### src/rtl/bsearch_pkg.sv
// Shared types and constants for the binary search engine.
package bsearch_pkg;

    typedef enum logic [2:0] {
        IDLE,
        CALC,
        WAIT,
        CMP,
        DONE
    } state_t;

    localparam int MAX_MEM_LATENCY = 4;
    localparam int CNT_W           = $clog2(MAX_MEM_LATENCY);

    // Signed interval bounds need room for R = -1 and L = DEPTH.
    function automatic int idx_width(input int addr_w);
        return addr_w + 2;
    endfunction

endpackage

### src/rtl/bsearch_datapath.sv
// Datapath for the binary search engine: target, interval bounds, probe
// index, read-latency counter, result registers and the comparator.
// Optional macro BSEARCH_LOWER_BOUND_EN adds the insert_pos output.
module bsearch_datapath
    import bsearch_pkg::*;
#(
    parameter int DATA_W      = 8,
    parameter int ADDR_W      = 5,
    parameter int MEM_LATENCY = 1
) (
    input  logic              clk,
    input  logic              reset_n,
    input  logic              init,
    input  logic              calc_m,
    input  logic              move_l,
    input  logic              move_r,
    input  logic              load_cnt,
    input  logic              dec_cnt,
    input  logic              set_found,
    input  logic [DATA_W-1:0] target_in,
    input  logic [DATA_W-1:0] mem_data,
    output logic              eq,
    output logic              lt,
    output logic              empty,
    output logic              wait_zero,
    output logic [ADDR_W-1:0] mid,
    output logic              found,
    output logic [ADDR_W-1:0] index
`ifdef BSEARCH_LOWER_BOUND_EN
    ,
    output logic [ADDR_W:0]   insert_pos
`endif
);

    localparam int IDX_W = idx_width(ADDR_W);
    localparam int DEPTH = 1 << ADDR_W;
    localparam logic signed [IDX_W-1:0] HI_INIT  = IDX_W'(DEPTH - 1);
    localparam logic signed [IDX_W-1:0] ONE      = IDX_W'(1);
    localparam logic [CNT_W-1:0]        CNT_INIT = CNT_W'(MEM_LATENCY - 1);

    logic [DATA_W-1:0]        target;
    logic signed [IDX_W-1:0]  lo;
    logic signed [IDX_W-1:0]  hi;
    logic signed [IDX_W-1:0]  mid_ext;
    logic [CNT_W-1:0]         cnt;

    assign mid_ext   = $signed({{(IDX_W - ADDR_W){1'b0}}, mid});
    assign eq        = (mem_data == target);
    assign lt        = (mem_data < target);
    assign empty     = (lo > hi);
    assign wait_zero = (cnt == '0);

`ifdef BSEARCH_LOWER_BOUND_EN
    // After a miss the lower bound has settled on the first word above target.
    assign insert_pos = found ? {1'b0, index} : lo[ADDR_W:0];
`endif

    // Register updates driven by the controller strobes.
    always_ff @(posedge clk or negedge reset_n) begin
        if (!reset_n) begin
            target <= '0;
            lo     <= '0;
            hi     <= '0;
            mid    <= '0;
            cnt    <= '0;
            found  <= 1'b0;
            index  <= '0;
        end else begin
            if (init) begin
                target <= target_in;
                lo     <= '0;
                hi     <= HI_INIT;
                found  <= 1'b0;
                index  <= '0;
            end
            if (calc_m) begin
                mid <= ADDR_W'((lo + hi) >>> 1);
            end
            if (move_l) begin
                lo <= mid_ext + ONE;
            end
            if (move_r) begin
                hi <= mid_ext - ONE;
            end
            if (load_cnt) begin
                cnt <= CNT_INIT;
            end else if (dec_cnt) begin
                cnt <= cnt - CNT_W'(1);
            end
            if (set_found) begin
                found <= 1'b1;
                index <= mid;
            end
        end
    end

endmodule

### src/rtl/binary_search_engine.sv
// Binary search over a sorted synchronous-read RAM with start/done handshake.
// Optional macro BSEARCH_LOWER_BOUND_EN adds insert_pos (lower-bound result).
//
// state | meaning
// IDLE  | waiting for start
// CALC  | check for empty interval, compute probe index
// WAIT  | let the RAM read settle for MEM_LATENCY cycles
// CMP   | compare read word with target, narrow interval
// DONE  | one-cycle done pulse
module binary_search_engine
    import bsearch_pkg::*;
#(
    parameter int DATA_W      = 8,
    parameter int ADDR_W      = 5,
    parameter int MEM_LATENCY = 1
) (
    input  logic              clk,
    input  logic              reset_n,
    input  logic              start,
    input  logic [DATA_W-1:0] target_in,
    output logic [ADDR_W-1:0] mem_addr,
    input  logic [DATA_W-1:0] mem_data,
    output logic              busy,
    output logic              done,
    output logic              found,
    output logic [ADDR_W-1:0] index
`ifdef BSEARCH_LOWER_BOUND_EN
    ,
    output logic [ADDR_W:0]   insert_pos
`endif
);

    state_t state;
    state_t state_next;

    logic init;
    logic calc_m;
    logic move_l;
    logic move_r;
    logic load_cnt;
    logic dec_cnt;
    logic set_found;
    logic eq;
    logic lt;
    logic empty;
    logic wait_zero;

    bsearch_datapath #(
        .DATA_W      (DATA_W),
        .ADDR_W      (ADDR_W),
        .MEM_LATENCY (MEM_LATENCY)
    ) u_datapath (
        .clk        (clk),
        .reset_n    (reset_n),
        .init       (init),
        .calc_m     (calc_m),
        .move_l     (move_l),
        .move_r     (move_r),
        .load_cnt   (load_cnt),
        .dec_cnt    (dec_cnt),
        .set_found  (set_found),
        .target_in  (target_in),
        .mem_data   (mem_data),
        .eq         (eq),
        .lt         (lt),
        .empty      (empty),
        .wait_zero  (wait_zero),
        .mid        (mem_addr),
        .found      (found),
        .index      (index)
`ifdef BSEARCH_LOWER_BOUND_EN
        ,
        .insert_pos (insert_pos)
`endif
    );

    assign busy = (state != IDLE);
    assign done = (state == DONE);

    // State register.
    always_ff @(posedge clk or negedge reset_n) begin
        if (!reset_n) begin
            state <= IDLE;
        end else begin
            state <= state_next;
        end
    end

    // Next-state and datapath strobes.
    always_comb begin
        state_next = state;
        init       = 1'b0;
        calc_m     = 1'b0;
        move_l     = 1'b0;
        move_r     = 1'b0;
        load_cnt   = 1'b0;
        dec_cnt    = 1'b0;
        set_found  = 1'b0;
        case (state)
            IDLE: begin
                if (start) begin
                    init       = 1'b1;
                    state_next = CALC;
                end
            end
            CALC: begin
                if (empty) begin
                    state_next = DONE;
                end else begin
                    calc_m     = 1'b1;
                    load_cnt   = 1'b1;
                    state_next = WAIT;
                end
            end
            WAIT: begin
                if (wait_zero) begin
                    state_next = CMP;
                end else begin
                    dec_cnt = 1'b1;
                end
            end
            CMP: begin
                if (eq) begin
                    set_found  = 1'b1;
                    state_next = DONE;
                end else if (lt) begin
                    move_l     = 1'b1;
                    state_next = CALC;
                end else begin
                    move_r     = 1'b1;
                    state_next = CALC;
                end
            end
            DONE: begin
                state_next = IDLE;
            end
            default: begin
                state_next = IDLE;
            end
        endcase
    end

endmodule

### config.mk
export PLATFORM = asap7
export DESIGN_NAME = binary_search_engine
export DESIGN_NICKNAME = d
export VERILOG_FILES = /design/src/rtl/bsearch_pkg.sv /design/src/rtl/bsearch_datapath.sv /design/src/rtl/binary_search_engine.sv
export SDC_FILE = /design/constraint.sdc
export NUM_CORES = 1
export LEC_CHECK = 0
export ABC_AREA = 1
export BUFFER_PORTS_ARGS = -buffer_cell BUFx4_ASAP7_75t_R
export CORE_ASPECT_RATIO = 1.4
export CORE_MARGIN = 1
export CORE_UTILIZATION = 25
export CORNER = BC
export CTS_BUF_LIST = BUFx2_ASAP7_75t_R BUFx4_ASAP7_75t_R BUFx8_ASAP7_75t_R
export DETAILED_ROUTE_END_ITERATION = 10
export PLACE_DENSITY = 0.51
export SETUP_SLACK_MARGIN = 15.0
export SYNTH_ARGS = -nofsm -noshare
export SYNTH_HDL_FRONTEND = slang
export SYNTH_SLANG_ARGS = --single-unit
### constraint.sdc
# times in ps, capacitances in fF
create_clock -name clk -period 340 [get_ports clk]
set_clock_uncertainty 20 [all_clocks]
set_input_delay 102 -clock clk [delete_from_list [all_inputs] [get_ports clk]]
set_output_delay 102 -clock clk [all_outputs]
set_load 1 [all_outputs]
==> impl_metrics.csv, run 1 <==
group,metric,value,unit
run_status,status,"completed",
clocking,htree_levels,2,
route,route.m4.wl,19,um
yosys,async_flop_share,100.0,%
job,drv_cap,0,
critical_path,cp-end-kind,"primary output",
pwr,clock_power_share,10.6,%
sta,rsz0062_at_grt,"no",
sta,period_share,81.37,%
critical_path,critPathMaxFanout,6,
critical_path,max_stage_delay,55,ps
route,firstDrtPassIters,4,
yosys,yosysSeqAreaShare,36.82,%
pwr,switching_power,0.5204,mW
clocking,post_cts_resized,0,
pwr,p_comb_share,61.4,%
pwr,p_per_area,23760,nW/um^2
critical_path,reg2reg_depth,10,
route,wl,673,um
hold_path,min_from,"u_datapath.index[2]$_DFFE_PN0P_",
pwr,switching_share,48.16,%
critical_path,timing.rr.start,"u_datapath.hi[1]$_DFFE_PN0P_",
yosys,synth_top_cell_area_share,36.82,%
route,top_layer,"M5",
floorplanning,initial_utilization,25.24,%
hold_path,hold_path_end,"u_datapath.index[2]$_DFFE_PN0P_",
route,ant_nets,0,
cells_and_area,n_antenna_cell,0,
clocking,cts_buffer_depth,2,
route,first_iter_violations,29,
clocking,root_buffer,"BUFx4",
critical_path,cpMaxStageDelayCell,"DFFASRHQNx1",
sta,maxSlewViolCount,0,
route,drt-wirelength-per-cell,1.523,um
critical_path,worst_path_dominant_cell_family,"flip-flops",
clocking,cts_tree,"done",
pwr,leakage,22.79,nW
grt,grt_pass1_wl,1114,um
pwr,seqPwrFrac,28.0,%
sta,setup_viol,0,
clocking,insertion_delay,41,ps
critical_path,rr_endpoint,"u_datapath.mid[3]$_DFFE_PN0P_",
clocking,clkSinkCount,36,
floorplanning,core_region_area,146.8,um^2
critical_path,required,218,ps
sta,hold_viol,0,
yosys,yosysWarnings,1,
route,drc,0,
place,place.gp.congestion,0.5293,
clocking,cts_hold_buf,0,
critical_path,worstPathCellList,"AND3x1 -> INVx1 -> BUFx4",
yosys,syn_inst,266,
clocking,cts_made_buffers,5,
floorplanning,die_area,201.6,um^2
yosys,synthTopCellsByArea,"DFFASRHQNx1, NOR2x1, NAND2x1",
grt,grt_max_degree,37,
critical_path,startpoint,"state[2]$_DFFE_PN0P_",
yosys,yosysTopAreaCell,"DFFASRHQNx1",
pwr,internal_power,0.5601,mW
grt,grt_pass1_vias,2296,
grt,gr-usage-all-layers,4.406,%
critical_path,worstSetupPathType,"flop to primary output",
yosys,ys.flop_type,"DFFASRHQNx1",
route,via_per_inst,5.213,
critical_path,cp_data_arrival_time,155,ps
floorplanning,ios,32,
yosys,syn_area,37.06,um^2
sta,finalCriticalPeriod,276.7,ps
pwr,total_power,1.080,mW
place,portBuffers,31,
yosys,synth-seq-cells,36,
yosys,syn_area_per_cell,0.1393,um^2
cells_and_area,post-route-util,30.97,%
sta,tns,0,ps
clocking,cts_setup_buffers,0,
floorplanning,rows,53,
place,dp_hpwl,551.3,um
cells_and_area,finalInstanceArea,45.48,um^2
sta,relSlewSlack,70.56,%
place,place_area,44.61,um^2
critical_path,cp_num_buf_inv,2,
sta,holdWs,17.92,ps
cells_and_area,nets,358,
yosys,yosysMostFrequentCell,"INVx1",
route,dr_wl_m3,383,um
route,wl_m2,240,um
yosys,synthTopCellsByCount,"INVx1, DFFASRHQNx1, NOR2x1",
floorplanning,die_x,12.29,um
pwr,ir_drop,4.571,mV
grt,gr-total-overflow,0,
route,vias,2304,
cells_and_area,syn_to_final_growth,22.70,%
yosys,ys_types,31,
critical_path,r2r_setup_slack,79,ps
cells_and_area,layout-drive-gt1-share,26.19,%
clocking,path_clk_slew,17,ps
hold_path,hold_class,"flop to flop",
hold_path,whs_path_depth,1,
cells_and_area,nFillCells,684,
sta,tightest_slew,94.20,ps
sta,fmax,3615,MHz
critical_path,critPathLaunchType,"flop",
floorplanning,die_height,16.41,um
power groups by stage:
stage | Sequential (mW) | Combinational [mW] | Clock [mW]
6_report | 0.302 | 0.664 | 0.114
5_1_grt | 0.309 | 0.698 | 0.123
4_1_cts | 0.304 | 0.671 | 0.118
3_5_place_dp | 0.307 | 0.669 | 0
3_3_place_gp | 0.307 | 0.667 | 0
2_1_floorplan | 0.290 | 0.590 | 0
through the flow:
stage               setup slack (ps)  instances
finish                         63.35        442
global route                   57.94        442
CTS                            61.78        442
detailed placement             53.90        435
global placement               54.92        435
floorplan                      85.24        301
area by class of cell:
class | instances | area (um^2) | area share (%)
Multi-Input combinational cell | 176 | 20.81 | 45.75
Inverter | 50 | 2.333 | 5.130
Sequential cell | 36 | 13.65 | 30.01
Tap cell | 106 | 3.091 | 6.797
Tie cell | 36 | 1.575 | 3.463
Timing Repair Buffer | 31 | 3.164 | 6.957
Clock buffer | 7 | 0.8602 | 1.892
layout by cell type, fill, tap and decap left out, drive strengths merged:
master	Yosys	layout
NOR3	3	3
XOR2	12	12
AOI22	1	1
BUF	3	38
NAND2	36	36
OA21	3	3
NOR2	32	32
AO21	14	14
INV	50	50
AND3	8	8
AOI21	11	11
OAI21	17	17
AOI211	5	5
XNOR2	6	6
NAND3	9	9
AND2	9	9
DFFASRHQN	36	36
FA	3	3
AO221	1	1
TIEHI	1	36
OAI22	6	6
worst register-to-register path: cells and delay by family (launching register included):
family | cells | stage delay (ps)
fa+ha+maj | 2 | 46
xor+xnor | 1 | 35
compound gates | 2 | 35
simple gates | 2 | 19
flops | 1 | 62
buf+inv | 3 | 31
sequential cells by signal, summed over array words and instances, names as in the netlist:
| name | count |
|---|---|
| u_datapath.target | 8 |
| state | 3 |
| u_datapath.cnt | 2 |
| u_datapath.mid | 5 |
| u_datapath.found | 1 |
| u_datapath.lo | 6 |
| u_datapath.hi | 6 |
| u_datapath.index | 5 |
per-layer routing:
metal  GRT usage (%)  vias up
M7                 0        -
M6                 0        0
M5             1.938        0
M4            0.9366       24
M3             10.18       57
M2             8.165     1295
M1                 -      928
worst max-delay path by stage:
stage / to / slack (ps) / cells after the start
after floorplan: u_datapath.hi[0]$_DFFE_PN0P_ / 85 / 8
after global placement: u_datapath.hi[4]$_DFFE_PN0P_ / 55 / 9
after detailed placement: u_datapath.hi[4]$_DFFE_PN0P_ / 54 / 9
after CTS: busy / 62 / 3
after global routing: busy / 58 / 3
final: busy / 63 / 3
kinds of logic after synthesis:
family / after synthesis / synth area share, %
compound gates: 58 / 18.45
xor+xnor: 18 / 7.868
fa+ha+maj: 3 / 1.652
buf+inv: 53 / 6.924
flops: 36 / 36.82
other cells: 1 / 0.1180
simple gates: 97 / 28.17
Power figures use the tool's default switching activity.
==> inputs of run 2 (changes only) <==
PLACE_DENSITY = 0.52   (was 0.51)
clock period = 240 ps   (was 340 ps; I/O delays follow)
==> run 2 against run 1 <==
Non-clock buffer count rose by 46. Hold slack improved by 0.70 ps. Final area rose by 10%. First-iteration DRC count rose by 76%. Sequential cell count did not move. Register-to-register slack got worse by 78 ps. Sequential power rose by 27%. Sequential share of layout area fell by 2.8 points. Power rose by 61%. Clock-buffer cell count did not move. Critical path depth rose by 7. Critical endpoint is now u_datapath.mid[4]$_DFFE_PN0P_. Largest power group unchanged. Highest routed layer unchanged.
==> impl_metrics.csv, run 2 (synthesized netlist as in run 1, its figures left out) <==
group,metric,value,unit
route,vias,2500,
sta,setup_viol,0,
grt,grt_pass1_wl,1152,um
cells_and_area,regMostFlops,"u_datapath.target",
floorplanning,ios,32,
place,dp_hpwl,577.4,um
hold_path,hold_class,"flop to flop",
route,drt-wirelength-per-cell,1.439,um
clocking,clkSinkCount,36,
run_status,status,"completed",
clocking,cts_tree,"done",
sta,hold_viol,0,
sta,finalCriticalPeriod,238.9,ps
sta,fmax,4186,MHz
critical_path,critPathLaunchType,"flop",
pwr,p_per_area,34700,nW/um^2
place,dp_cells,454,
sta,period_share,99.54,%
route,wl_m2,224,um
clocking,htree_levels,2,
sta,tns,0,ps
sta,setup_ws,1.114,ps
sta,tightest_slew,78.91,ps
sta,relSlewSlack,75.34,%
sta,maxSlewViolCount,0,
critical_path,worstPathCellList,"XNOR2x2 -> INVx1 -> AO221x1 -> OA21x2 -> FAx1 -> INVx1 -> FAx1 -> XNOR2x2 -> NAND2x1 -> NAND2x1",
clocking,path_clk_slew,15,ps
grt,gr-total-overflow,0,
route,firstDrtPassIters,4,
critical_path,max_stage_delay,47,ps
floorplanning,initial_utilization,25.24,%
sta,rsz0062_at_grt,"yes",
route,wl,702,um
critical_path,cpMaxStageDelayCell,"DFFASRHQNx1",
grt,grt_pass1_vias,2549,
cells_and_area,nets,404,
clocking,insertion_delay,41,ps
cells_and_area,post-route-util,34.14,%
pwr,total_power,1.739,mW
critical_path,critPathMaxFanout,2,
cells_and_area,seqCellArea,13.65,um^2
critical_path,cp_data_arrival_time,247,ps
place,place.gp.congestion,0.5168,
pwr,ir_drop,5.712,mV
route,route.m4.wl,27,um
cells_and_area,final_common_cell,"BUFx3",
job,drv_cap,0,
floorplanning,core_region_area,146.8,um^2
cells_and_area,stdcell_count,488,
cells_and_area,nFillCells,748,
grt,grt_max_degree,37,
route,dr_wl_m3,421,um
route,ant_nets,0,
place,post-place-ws,-0.2615,ps
clocking,cts_buffer_depth,2,
critical_path,cp-end-kind,"flop",
cells_and_area,top_regs,"u_datapath.target x8, u_datapath.hi x6, u_datapath.lo x6",
clocking,root_buffer,"BUFx4",
pwr,leakage,27.85,nW
route,first_iter_violations,51,
critical_path,worstSetupPathType,"flop to flop",
critical_path,required,248,ps
place,portBuffers,31,
floorplanning,die_x,12.29,um
clocking,cts_hold_buf,0,
cells_and_area,layout-drive-gt1-share,37.43,%
cells_and_area,n_antenna_cell,0,
grt,gr-usage-all-layers,4.545,%
floorplanning,rows,53,
floorplanning,die_area,201.6,um^2
floorplanning,die_height,16.41,um
clocking,cts_made_buffers,5,
route,drc,0,
cells_and_area,syn_to_final_growth,35.25,%
route,via_per_inst,5.123,
cells_and_area,largest_reg_flops,8,
cells_and_area,final_cell_mix,"BUFx3, INVx1, DFFASRHQNx1, TIEHIx1, BUFx4",
cells_and_area,multi_input_area,21.10,um^2
run 2: cell types whose count changed in the layout (fill, tap and decap cells not counted), sizes merged:
cell,delta
BUF,+46
run 2: timing repair:
action	4_1_cts	5_1_grt
pin swaps	3	9
setup buffers	16	11
gates resized for setup	3	13
endpoints found under the setup margin	12	8
run 2: worst paths after layout:
path / startpoint / end / slack [ps] / cells after the start
min in group asynchronous: reset_n / u_datapath.mid[0]$_DFFE_PN0P_ / 21 / 1
worst min register to register: u_datapath.index[4]$_DFFE_PN0P_ / u_datapath.index[4]$_DFFE_PN0P_ / 19 / 1
worst min-delay path: u_datapath.index[4]$_DFFE_PN0P_ / u_datapath.index[4]$_DFFE_PN0P_ / 19 / 1
worst max-delay path: u_datapath.hi[1]$_DFFE_PN0P_ / u_datapath.mid[4]$_DFFE_PN0P_ / 1 / 10
worst max register to register: u_datapath.hi[1]$_DFFE_PN0P_ / u_datapath.mid[4]$_DFFE_PN0P_ / 1 / 10
max in group asynchronous: reset_n / state[0]$_DFFE_PN0P_ / 160 / 1
run 2: cell type report:
cell class                 instances  share of cell area [%]
multi-input combinational        176                   42.09
sequential                        36                   27.23
timing repair buffer              77                   14.81
tap                              106                   6.166
inverter                          50                   4.857
tie                               36                   3.141
clock buffer                       7                   1.716
run 2: where the power goes:
part / total (mW) / internal [mW] / switching (mW)
registers: 0.383 / 0.306 / 0.0774
clock network: 0.160 / 0.0872 / 0.0729
logic: 1.20 / 0.561 / 0.635
run 2: layer usage:
metal	GRT usage, %	vias up	share of wire, %
M1	-	1020	-
M2	7.814	1375	32
M3	11.18	74	60
M4	0.9366	31	3.8
M5	1.796	0	4.3
M6	0	0	0
M7	0	-	0
run 2: metrics by stage:
step	instance area, um^2	hold WS (ps)
finish	50.13	18.62
global route	50.13	19.49
CTS	48.64	18.36
detailed placement	46.34	18.00
global placement	46.34	18.48
floorplan	38.59	16.36
run 2: worst max-delay path, delay by kind of cell (launching register included):
kind	cells	cell delay, ps
xor+xnor	2	50
flops	1	47
fa+ha+maj	2	35
compound gates	2	35
simple gates	2	19
buf+inv	2	18
==> inputs of run 3 (changes only) <==
PLACE_DENSITY = default   (was 0.52)
==> run 3 against run 2 <==
Clock power down 6%. Sequential power about the same. Sequential cell count unchanged. Sequential share of layout area up 0.17 points. First-iteration DRC count down 45%. Maximum frequency down 0.31%. Via count down 0.96%. Routed wire length up 0.71%. Power down 1.1%. Clock-buffer cell count down 1. Critical path depth unchanged. Register-to-register slack about the same. Critical path type unchanged. Highest routed layer unchanged.
==> impl_metrics.csv, run 3 (synthesized netlist as in run 1, its figures left out) <==
group,metric,value,unit
cells_and_area,layout-drive-gt1-share,36.84,%
floorplanning,die_area,201.6,um^2
critical_path,startpoint,"u_datapath.lo[1]$_DFFE_PN0P_",
job,drv_cap,0,
place,dp_hpwl,573.4,um
route,vias,2476,
critical_path,path_depth,10,
run_status,status,"completed",
floorplanning,initial_utilization,25.24,%
critical_path,critPathMaxFanout,2,
critical_path,cp-end-kind,"flop",
grt,grt_pass1_wl,1176,um
route,via_per_inst,5.095,
grt,grt_max_degree,37,
grt,grt_pass1_vias,2570,
place,post-place-ws,0.06782,ps
route,first_iter_violations,28,
critical_path,worstPathCellList,"XNOR2x2 -> INVx2 -> AO221x1 -> OA21x2 -> FAx1 -> INVx1 -> FAx1 -> XNOR2x2 -> NAND2x1 -> NAND2x1",
sta,tns,0,ps
floorplanning,core_region_area,146.8,um^2
clocking,cts_tree,"done",
critical_path,max_stage_delay,47,ps
sta,finalCriticalPeriod,239.6,ps
critical_path,cp_data_arrival_time,248,ps
pwr,p_per_area,34540,nW/um^2
critical_path,critPathLaunchType,"flop",
route,drc,0,
route,wl,707,um
critical_path,worstSetupPathType,"flop to flop",
floorplanning,ios,32,
clocking,cts_buffer_depth,2,
cells_and_area,multi_input_area,21.04,um^2
cells_and_area,regMostFlops,"u_datapath.target",
floorplanning,die_height,16.41,um
critical_path,cpMaxStageDelayCell,"DFFASRHQNx1",
route,ant_nets,0,
route,firstDrtPassIters,2,
cells_and_area,n_antenna_cell,0,
cells_and_area,top_regs,"u_datapath.target x8, u_datapath.hi x6, u_datapath.lo x6",
sta,setup_ws,0.3736,ps
cells_and_area,final_cell_mix,"BUFx3, INVx1, DFFASRHQNx1, TIEHIx1, BUFx4",
critical_path,crit_path_end,"u_datapath.mid[4]$_DFFE_PN0P_",
cells_and_area,nets,401,
cells_and_area,largest_reg_flops,8,
clocking,root_buffer,"BUFx4",
sta,rsz0062_at_grt,"yes",
cells_and_area,final_common_cell,"BUFx3",
critical_path,rr_endpoint,"u_datapath.mid[4]$_DFFE_PN0P_",
sta,hold_viol,0,
place,place.gp.congestion,0.5225,
clocking,path_clk_slew,17,ps
hold_path,hold_class,"flop to flop",
pwr,ir_drop,7.296,mV
cells_and_area,nFillCells,715,
floorplanning,rows,53,
critical_path,r2r_setup_slack,0.4,ps
clocking,insertion_delay,43,ps
sta,tightest_slew,75.09,ps
clocking,clkSinkCount,36,
sta,fmax,4173,MHz
hold_path,whs_path_depth,1,
pwr,leakage,27.27,nW
floorplanning,die_x,12.29,um
critical_path,timing.rr.start,"u_datapath.lo[1]$_DFFE_PN0P_",
grt,gr-total-overflow,0,
sta,period_share,99.84,%
sta,maxSlewViolCount,0,
clocking,cts_made_buffers,5,
place,portBuffers,31,
critical_path,worst_path_dominant_cell_family,"XOR/XNOR gates",
pwr,total_power,1.721,mW
grt,gr-usage-all-layers,4.590,%
critical_path,required,249,ps
critical_path,reg2reg_depth,10,
sta,setup_viol,0,
cells_and_area,seqCellArea,13.65,um^2
critical_path,cp_num_buf_inv,2,
route,drt-wirelength-per-cell,1.455,um
clocking,htree_levels,2,
cells_and_area,syn_to_final_growth,34.42,%
sta,relSlewSlack,76.53,%
[run 3: area by class of cell]
class	count	share of cell area (%)
inverters	50	4.917
tie cells	36	3.161
flip-flops and latches	36	27.39
clock inverters	2	0.2341
well taps	106	6.204
clock buffers	6	1.375
repair buffers	74	14.49
multi-input cells	176	42.23
[run 3: metal layers]
| layer | routed length [um] | vias to the layer above | track usage, % |
|---|---|---|---|
| M1 | - | 1015 | - |
| M4 | 23 | 27 | 1.056 |
| M5 | 27 | 0 | 1.755 |
| M3 | 431 | 67 | 11.34 |
| M2 | 225 | 1367 | 7.768 |
| M7 | 0 | - | 0 |
| M6 | 0 | 0 | 0 |
[run 3: how the worst min path moves through the flow]
stage	from	to	slack, ps
final	u_datapath.index[4]$_DFFE_PN0P_	u_datapath.index[4]$_DFFE_PN0P_	17
after global routing	u_datapath.index[4]$_DFFE_PN0P_	u_datapath.index[4]$_DFFE_PN0P_	18
after CTS	u_datapath.index[4]$_DFFE_PN0P_	u_datapath.index[4]$_DFFE_PN0P_	18
after global placement	u_datapath.index[0]$_DFFE_PN0P_	u_datapath.index[0]$_DFFE_PN0P_	18
after floorplan	u_datapath.index[0]$_DFFE_PN0P_	u_datapath.index[0]$_DFFE_PN0P_	16
after detailed placement	u_datapath.index[4]$_DFFE_PN0P_	u_datapath.index[4]$_DFFE_PN0P_	17
[run 3: power breakdown]
| part | internal (mW) | leakage, nW | switching (mW) |
|---|---|---|---|
| Sequential | 0.306 | 4.00 | 0.0810 |
| Clock | 0.0712 | 0.598 | 0.0787 |
| Combinational | 0.555 | 22.7 | 0.630 |
| Total | 0.932 | 27.3 | 0.789 |
[run 3: stage by stage]
| step | instance area [um^2] | cells | util (%) | hold slack, ps |
|---|---|---|---|---|
| 3_3_place_gp | 46.45 | 454 | 31.64 | 17.53 |
| 4_1_cts | 48.81 | 479 | 33.25 | 17.60 |
| 5_1_grt | 49.82 | 486 | 33.93 | 18.02 |
| 6_report | 49.82 | 486 | 33.93 | 17.27 |
| 3_5_place_dp | 46.45 | 454 | 31.64 | 17.29 |
| 2_1_floorplan | 38.59 | 301 | - | 16.36 |
[run 3: timing repair]
| item | CTS | global route |
|---|---|---|
| setup buffers | 17 | 7 |
| pin swaps | 4 | 15 |
| resized for setup | 5 | 11 |
| hold buffers | 0 | 0 |
| cloned | 0 | 0 |
| endpoints found under the setup margin | 13 | 10 |
